File: config.mk
export PLATFORM = ihp-sg13g2
export DESIGN_NAME = audio_mix_sd_dac_flat
export DESIGN_NICKNAME = d
export VERILOG_FILES = /design/src/rtl/audio_mix_sd_dac_pkg.sv /design/src/rtl/audio_mix_sd_dac_if.sv /design/src/rtl/audio_mix_sd_dac_sigma_delta_dac.sv /design/src/rtl/audio_mix_sd_dac.sv /design/src/flat_wrapper.sv
export SDC_FILE = /design/constraint.sdc
export NUM_CORES = 1
export LEC_CHECK = 0
export ABC_AREA = 0
export BUFFER_PORTS_ARGS = -buffer_cell sg13g2_buf_2
export CAP_MARGIN = 25
export CORE_MARGIN = 18
export CORE_UTILIZATION = 43
export DETAILED_ROUTE_END_ITERATION = 7
export HOLD_SLACK_MARGIN = 0.02
export PLACE_DENSITY = 0.72
export RECOVER_POWER = 25
export SYNTH_ARGS = -nofsm -noshare
export SYNTH_HDL_FRONTEND = slang
export SYNTH_SLANG_ARGS = --single-unit
File: constraint.sdc
create_clock -name clk_sys -period 2.7 [get_ports clk_sys]
set_clock_uncertainty 0.05 [all_clocks]
set_input_delay 0.54 -clock clk_sys [delete_from_list [all_inputs] [get_ports clk_sys]]
set_output_delay 0.54 -clock clk_sys [all_outputs]
set_load 0.005 [all_outputs]
File: src/rtl/audio_mix_sd_dac_pkg.sv
// Shared helpers for the audio mixer: accumulator sizing, shift lookup, saturation.
package audio_mix_sd_dac_pkg;

   // Largest per-channel left shift a 4-bit weight field can express.
   localparam int unsigned SHIFT_MAX = 15;

   // Widest packed SHIFTS vector the lookup helper accepts (32 channels).
   localparam int unsigned SHIFTS_VEC_W = 128;

   // Accumulator width that holds CHANNELS maximally shifted inputs without overflow.
   function automatic int unsigned acc_width(input int unsigned in_w, input int unsigned channels);
      return in_w + SHIFT_MAX + $clog2(channels + 1);
   endfunction

   // Channel-index width; a single channel still needs one bit of storage.
   function automatic int unsigned idx_width(input int unsigned channels);
      return (channels > 1) ? $clog2(channels) : 1;
   endfunction

   // Left-shift weight of channel k; ch0 lives in bits [3:0].
   function automatic logic [3:0] shift_of(input logic [SHIFTS_VEC_W-1:0] shifts, input int unsigned k);
      return shifts[4*k +: 4];
   endfunction

   // Unsigned saturation of value to out_w bits.
   function automatic logic [63:0] sat_u(input logic [63:0] value, input int unsigned out_w);
      logic [63:0] lim;
      lim = (64'd1 << out_w) - 64'd1;
      return (value > lim) ? lim : value;
   endfunction

endpackage

File: src/rtl/audio_mix_sd_dac_if.sv
// Mixer data bus: channel inputs and controls in, mixed sample and bitstream out.
interface audio_mix_sd_dac_if #(
   parameter int unsigned CHANNELS = 2,
   parameter int unsigned IN_W     = 8,
   parameter int unsigned OUT_W    = 11
);
   logic [CHANNELS*IN_W-1:0] dat_i;
   logic [2:0]               vol_i;
   logic                     mute_i;
   logic [OUT_W-1:0]         sample_o;
   logic                     sample_vld_o;
   logic                     dac_o;

   modport master (
      output dat_i, vol_i, mute_i,
      input  sample_o, sample_vld_o, dac_o
   );

   modport slave (
      input  dat_i, vol_i, mute_i,
      output sample_o, sample_vld_o, dac_o
   );
endinterface

File: src/rtl/audio_mix_sd_dac_sigma_delta_dac.sv
// First-order sigma-delta DAC: the accumulator carry is the output bitstream.
module sigma_delta_dac #(
   parameter int unsigned OUT_W = 11
) (
   input  logic             clk_sys,
   input  logic             reset,
   input  logic [OUT_W-1:0] din,
   output logic             dout
);
   logic [OUT_W-1:0] sd_acc_q, sd_acc_d;
   logic             dout_q, dout_d;

   // Add the sample into the error accumulator; the overflow carry is the next bit.
   always_comb begin
      {dout_d, sd_acc_d} = {1'b0, sd_acc_q} + {1'b0, din};
   end

   // Accumulator and registered output bit.
   always_ff @(posedge clk_sys or posedge reset) begin
      if (reset) begin
         sd_acc_q <= '0;
         dout_q   <= 1'b0;
      end else begin
         sd_acc_q <= sd_acc_d;
         dout_q   <= dout_d;
      end
   end

   assign dout = dout_q;
endmodule

File: src/rtl/audio_mix_sd_dac.sv
// N-channel weighted audio mixer with saturation, volume, mute and sigma-delta output.
module audio_mix_sd_dac
   import audio_mix_sd_dac_pkg::*;
#(
   parameter int unsigned           CHANNELS = 2,
   parameter int unsigned           IN_W     = 8,
   parameter int unsigned           OUT_W    = 11,
   parameter logic [4*CHANNELS-1:0] SHIFTS   = {4'd2, 4'd0}
) (
   input  logic          clk_sys,
   input  logic          reset,
   audio_mix_sd_dac_if.slave bus
);
   localparam int unsigned ACC_W = acc_width(IN_W, CHANNELS);
   localparam int unsigned CH_W  = idx_width(CHANNELS);
   localparam logic [CH_W-1:0]         LAST_CH  = CH_W'(CHANNELS - 1);
   localparam logic [SHIFTS_VEC_W-1:0] SHIFTS_X = SHIFTS_VEC_W'(SHIFTS);

   logic [CH_W-1:0]  ch_idx_q, ch_idx_d;
   logic [ACC_W-1:0] acc_q, acc_d;
   logic             primed_q, primed_d;
   logic [OUT_W-1:0] sample_q, sample_d;
   logic             sample_vld_q, sample_vld_d;
   logic [ACC_W-1:0] term;
   logic [63:0]      sat;

   // Sequencer, accumulator and output stage. The output register consumes the
   // completed sum while slot 0 of the next period is already accumulating, so
   // primed_q blocks a bogus strobe in the very first period after reset.
   always_comb begin
      term = '0;
      for (int unsigned k = 0; k < CHANNELS; k++) begin
         if (ch_idx_q == CH_W'(k)) begin
            term = ACC_W'(bus.dat_i[k*IN_W +: IN_W]) << shift_of(SHIFTS_X, k);
         end
      end

      ch_idx_d = (ch_idx_q == LAST_CH) ? '0 : ch_idx_q + CH_W'(1);
      acc_d    = ((ch_idx_q == '0) ? '0 : acc_q) + term;
      primed_d = primed_q | (ch_idx_q == LAST_CH);

      sat          = sat_u(64'(acc_q), OUT_W);
      sample_d     = sample_q;
      sample_vld_d = 1'b0;
      if ((ch_idx_q == '0) && primed_q) begin
         sample_vld_d = 1'b1;
         sample_d     = bus.mute_i ? '0 : OUT_W'(sat >> bus.vol_i);
      end
   end

   // Mixer state registers.
   always_ff @(posedge clk_sys or posedge reset) begin
      if (reset) begin
         ch_idx_q     <= '0;
         acc_q        <= '0;
         primed_q     <= 1'b0;
         sample_q     <= '0;
         sample_vld_q <= 1'b0;
      end else begin
         ch_idx_q     <= ch_idx_d;
         acc_q        <= acc_d;
         primed_q     <= primed_d;
         sample_q     <= sample_d;
         sample_vld_q <= sample_vld_d;
      end
   end

   assign bus.sample_o     = sample_q;
   assign bus.sample_vld_o = sample_vld_q;

   sigma_delta_dac #(.OUT_W(OUT_W)) u_dac (
      .clk_sys (clk_sys),
      .reset   (reset),
      .din     (sample_q),
      .dout    (bus.dac_o)
   );
endmodule

File: src/flat_wrapper.sv
// flat-port wrapper written by rule: the top's interface ports become plain ports
module audio_mix_sd_dac_flat import audio_mix_sd_dac_pkg::*;
#(
   parameter int unsigned           CHANNELS = 2,
   parameter int unsigned           IN_W     = 8,
   parameter int unsigned           OUT_W    = 11,
   parameter logic [4*CHANNELS-1:0] SHIFTS   = {4'd2, 4'd0}
)
  (clk_sys, reset, bus_dat_i, bus_vol_i, bus_mute_i, bus_sample_o, bus_sample_vld_o, bus_dac_o);
  audio_mix_sd_dac_if #(.CHANNELS(CHANNELS), .IN_W(IN_W), .OUT_W(OUT_W)) bus_i ();
  input  logic clk_sys;
  input  logic reset;
  input wire logic [$bits(bus_i.dat_i)-1:0] bus_dat_i;
  input wire logic [$bits(bus_i.vol_i)-1:0] bus_vol_i;
  input wire logic [$bits(bus_i.mute_i)-1:0] bus_mute_i;
  output wire logic [$bits(bus_i.sample_o)-1:0] bus_sample_o;
  output wire logic [$bits(bus_i.sample_vld_o)-1:0] bus_sample_vld_o;
  output wire logic [$bits(bus_i.dac_o)-1:0] bus_dac_o;
  assign bus_i.dat_i = bus_dat_i;
  assign bus_i.vol_i = bus_vol_i;
  assign bus_i.mute_i = bus_mute_i;
  assign bus_sample_o = bus_i.sample_o;
  assign bus_sample_vld_o = bus_i.sample_vld_o;
  assign bus_dac_o = bus_i.dac_o;
  audio_mix_sd_dac #(.CHANNELS(CHANNELS), .IN_W(IN_W), .OUT_W(OUT_W), .SHIFTS(SHIFTS)) u_core (.clk_sys(clk_sys), .reset(reset), .bus(bus_i));
endmodule
==> results.txt <==
The post-route standard cell area excluding fillers is 6220 sq um. The fraction of Metal3 tracks used by global routing is 8.68%. Counting flops and latches in the post-synthesis netlist gives approximately 50. The actual slew at the worst max-slew pin is 0.478 ns. The critical path runs through a total of 8 cells. The clock latency at the later pin of the worst-skew pair came out at 0.23 ns. Setup repair after global routing left no endpoint under its margin. The clock tree synthesis step divided the H-tree into 3 levels. The share of Yosys cell area claimed by the top area cell type is 43.0%. The die footprint came out at 23200 sq um. The startpoint identified for the worst register-to-register timing path is u_core.ch_idx_q. The placeable core region came out at 13100 sq um. Global routing used under 10% of the available tracks. The post-detailed-route DRC marker count is 0. The final hold violation count came out at 0. After synthesis, the cell types taking the most area are sg13g2_dfrbpq_1, sg13g2_mux2_1, sg13g2_xnor2_1. The area after detailed placement is between 6000 and 7000 sq um. The minimum clock period after layout came out at 1.90 ns.

After clock tree synthesis, the clock-pin slew on the worst setup and hold paths is 0.05 ns. Leaving out fill and tap cells, the most frequent cell in the layout is sg13g2_dfrbpq_1. The library cells used most frequently in the layout, excluding fill and tap cells, are sg13g2_dfrbpq_1, sg13g2_o21ai_1, sg13g2_buf_2, sg13g2_nor2_1, sg13g2_nand2_1. The synthesized netlist devotes 12.5% of its cell area to compound gates.

Measured in cells, the most critical reg-to-reg path has a length of 8. By area, the combinational part of the netlist is dominated by simple AND/OR/NAND/NOR gates. Setup slack on the worst reg-to-reg path comes out at 0.80 ns.

The number of tap cells inserted is 0. The number of buffers inserted during clock tree synthesis came out at 9. Routability-driven placement finished with a final weighted congestion of 0.489.

The proportion of layout cells with a drive suffix above 1 came out at 13.5%. The iteration-0 DRC count of the detailed router is 178. Summed over all failing endpoints, the final setup total negative slack is 0 ns. The overall die width came out at 152 um. The most critical setup path has its endpoint at u_core.acc_q[19]. 0 antenna diodes ended up in the layout. The cell area after synthesis is around 5800 sq um. The effective utilization at floorplan came out at 44.3%. The Metal4 demand-to-capacity share in global routing came out at 0%. The data arrival at the endpoint of the critical path came out at 1.97 ns. Metal2 is the most crowded layer. The max-slew violation count is 0. The sequential element share of the synthesized area is 43.0%. The fraction of the mapped netlist area in simple logic gates is a little under a fifth. The post-DP HPWL is 7210 um. The synthesized-area fraction occupied by xor and xnor cells is 9.99%. The mux contribution to synthesized area came out at between 10% and 20%. The critical path goes through buf_1 > buf_1 > nand4_1 > a21oi_2 > o21ai_1 > buf_1 > nor3_2 > mux2_1.

The total of buffers placed on input and output ports came out at 34. The via count normalized by instance count is approximately 6.4. The floorplan row count came out at 30. The number of optimization iterations in the first detailed-route pass came out at 6. Relative to the synthesized area, the layout overhead comes to 7.06%.

The power density of the placed cells came out at between 300 and 400 nW/um^2. The length of routed Metal4 wiring came out at 226 um. The average wire per cell in the routed design came out at 23.0 um. The mean instance size in the synthesized netlist is around 17 sq um. The first-pass GRT wire length came out at 15200 um. The required arrival time at the worst endpoint is 2.77 ns.

The count of hold buffers inserted by post-cts repair came out at 0. The initial antenna violation count came out at 0. Setup violations remaining at the end of the flow were counted as 0. The highest fanout seen on the critical path came out at 8. The most frequent cell on the critical path is sg13g2_buf_1. No sink is reached through more buffers than the 2 on the longest clock path. The overall die height is 152 um. TritonCTS built the clock tree. Post-CTS timing repair inserted 0 buffers for setup. The worst register-to-register path ends at u_core.acc_q[19]. The largest stage delay on the critical path came out at 0.25 ns. The number of buffers and inverters on the critical path is 3. The flow ran to the end, and the final reports show no timing, DRC or antenna violations. The first element of the critical path is u_core.ch_idx_q. The worst setup path is of the flop to flop kind. The routing usage on Metal2 came out at between 10% and 20%. The post-placement setup slack is between 0.6 and 0.7 ns. The worst slew slack as a fraction of its limit came out at about four fifths. The net count of the mapped netlist came out at 367. The post-route fraction of the period consumed by the critical path came out at 70.4%.

The net count of the finished layout is roughly 420. The routed length on Metal2 came out at 4800 um. The max-capacitance violation count is 0. Entering global routing, the biggest net connects 9 pins. The remaining global-route overflow came out at 0. Once detail routing completed, the nets flagged for antenna violations numbered 0. The number of instances in the synthesized netlist is 345. The most common flop cell mapped by yosys is sg13g2_dfrbpq_1.

The number of clock sinks seen by CTS is 51. STA classifies the critical path endpoint as a flop. In the detailed route, the total length drawn on Metal3 is 4130 um. The class of the most critical hold timing path is flop to flop.

STA classifies the critical path startpoint as a flop. Based on the critical path, the design can be clocked at up to 526 MHz. The number of max-fanout violations in the final report was 0. The slowest library cell on the worst path is sg13g2_dfrbpq_1. The library cell occupying the most area in the post-synthesis netlist is sg13g2_dfrbpq_1. The number of global-route vias before repair is 2548. The number of top-level pins is 35.

The number of instances resized during post-cts repair came out at 0. The detailed-route wire length came out at slightly above 9000 um. The root buffer cell chosen for the clock tree is sg13g2_buf_4. For this run, the number of Yosys warnings is 1. The maximum vdd ir drop came out at about 7.3 mV. Among cell families on the critical path, the largest total delay comes from buffers and inverters. In this run the static leakage power is 459 nW.

The number of vias in the routed layout is 2539. The number of distinct standard cells referenced by the synthesized netlist is 31. The final worst slack is between 0.7 and 0.8 ns.
[cell type report]
type	count	area, sq um
multi-input cells	263	3020
flip-flops and latches	51	2500
inverters	15	81.6
clock buffers	9	131
fillers	770	6900
repair buffers	56	468
clock inverters	5	27.2
[worst register-to-register path, stage delays in order, from the launching register on]
cell and delay, ns:
sg13g2_dfrbpq_1 0.25, sg13g2_buf_1 0.21, sg13g2_buf_1 0.22, sg13g2_nand4_1 0.22, sg13g2_a21oi_2 0.16, sg13g2_o21ai_1 0.20, sg13g2_buf_1 0.20, sg13g2_nor3_2 0.10
sg13g2_mux2_1 0.18
[report_power, final]
| part | internal, W | switching [W] |
|---|---|---|
| Sequential | 0.00116 | 0.0000759 |
| Clock | 0.000128 | 0.000161 |
| Combinational | 0.000182 | 0.000157 |
[through the flow]
step / hold WS [ns] / util [%] / std cells / total power (W)
6_report: 0.244 / 47.4 / 399 / 0.00187
5_1_grt: 0.274 / 47.4 / 399 / 0.00196
4_1_cts: 0.250 / 47.4 / 399 / 0.00188
3_5_place_dp: 0.227 / 46.2 / 385 / 0.00159
3_3_place_gp: 0.227 / 46.2 / 385 / 0.00157
2_1_floorplan: 0.215 / - / 345 / 0.00151
[how the worst min path moves through the flow]
stage,startpoint,endpoint,slack (ns),depth (start not counted)
CTS,u_core.u_dac.sd_acc_q[0],u_core.u_dac.sd_acc_q[0],0.25,1
finish,u_core.u_dac.sd_acc_q[0],u_core.u_dac.sd_acc_q[0],0.24,1
global placement,u_core.u_dac.sd_acc_q[0],u_core.u_dac.sd_acc_q[0],0.23,1
detailed placement,u_core.u_dac.sd_acc_q[0],u_core.u_dac.sd_acc_q[0],0.23,1
floorplan,u_core.u_dac.sd_acc_q[0],u_core.u_dac.sd_acc_q[0],0.22,1
global route,u_core.u_dac.sd_acc_q[0],u_core.u_dac.sd_acc_q[0],0.27,1
[registers in the layout, summed over array words and instances (netlist names)]
name                     count
u_core.u_dac.sd_acc_q       11
u_core.acc_q                25
u_core.primed_q              1
u_core.bus.sample_vld_o      1
u_core.u_dac.dout            1
u_core.bus.sample_o         11
u_core.ch_idx_q              1
[Yosys cell counts, types with 4 or more instances]
master,n
sg13g2_o21ai_1,35
sg13g2_a22oi_1,5
sg13g2_mux2_1,21
sg13g2_a21oi_1,15
sg13g2_nand3_1,8
sg13g2_a21oi_2,5
sg13g2_buf_4,4
sg13g2_inv_1,15
sg13g2_and2_1,15
sg13g2_or2_1,4
sg13g2_xor2_1,18
sg13g2_nand2_1,29
sg13g2_dfrbpq_1,51
sg13g2_a21o_1,9
sg13g2_nor2_1,33
sg13g2_nor4_1,5
sg13g2_nor3_1,13
sg13g2_nand4_1,5
sg13g2_xnor2_1,22
sg13g2_mux4_1,6
sg13g2_buf_1,9
[logic make-up (layout without fill, tap and decap cells)]
group,after synthesis,after routing
xor gates and xnor gates,40,40
DFF,51,51
muxes,28,28
AOI/OAI and AO/OA,71,71
buffers and inverters,31,85
and+or+nand+nor,124,124
[layer usage]
layer	share of wire [%]	up-vias
Metal1	-	1348
Metal2	52	1133
Metal3	45	56
Metal4	2.5	2
Metal5	0.076	-
Note: power is estimated with default switching activity, not from simulation.
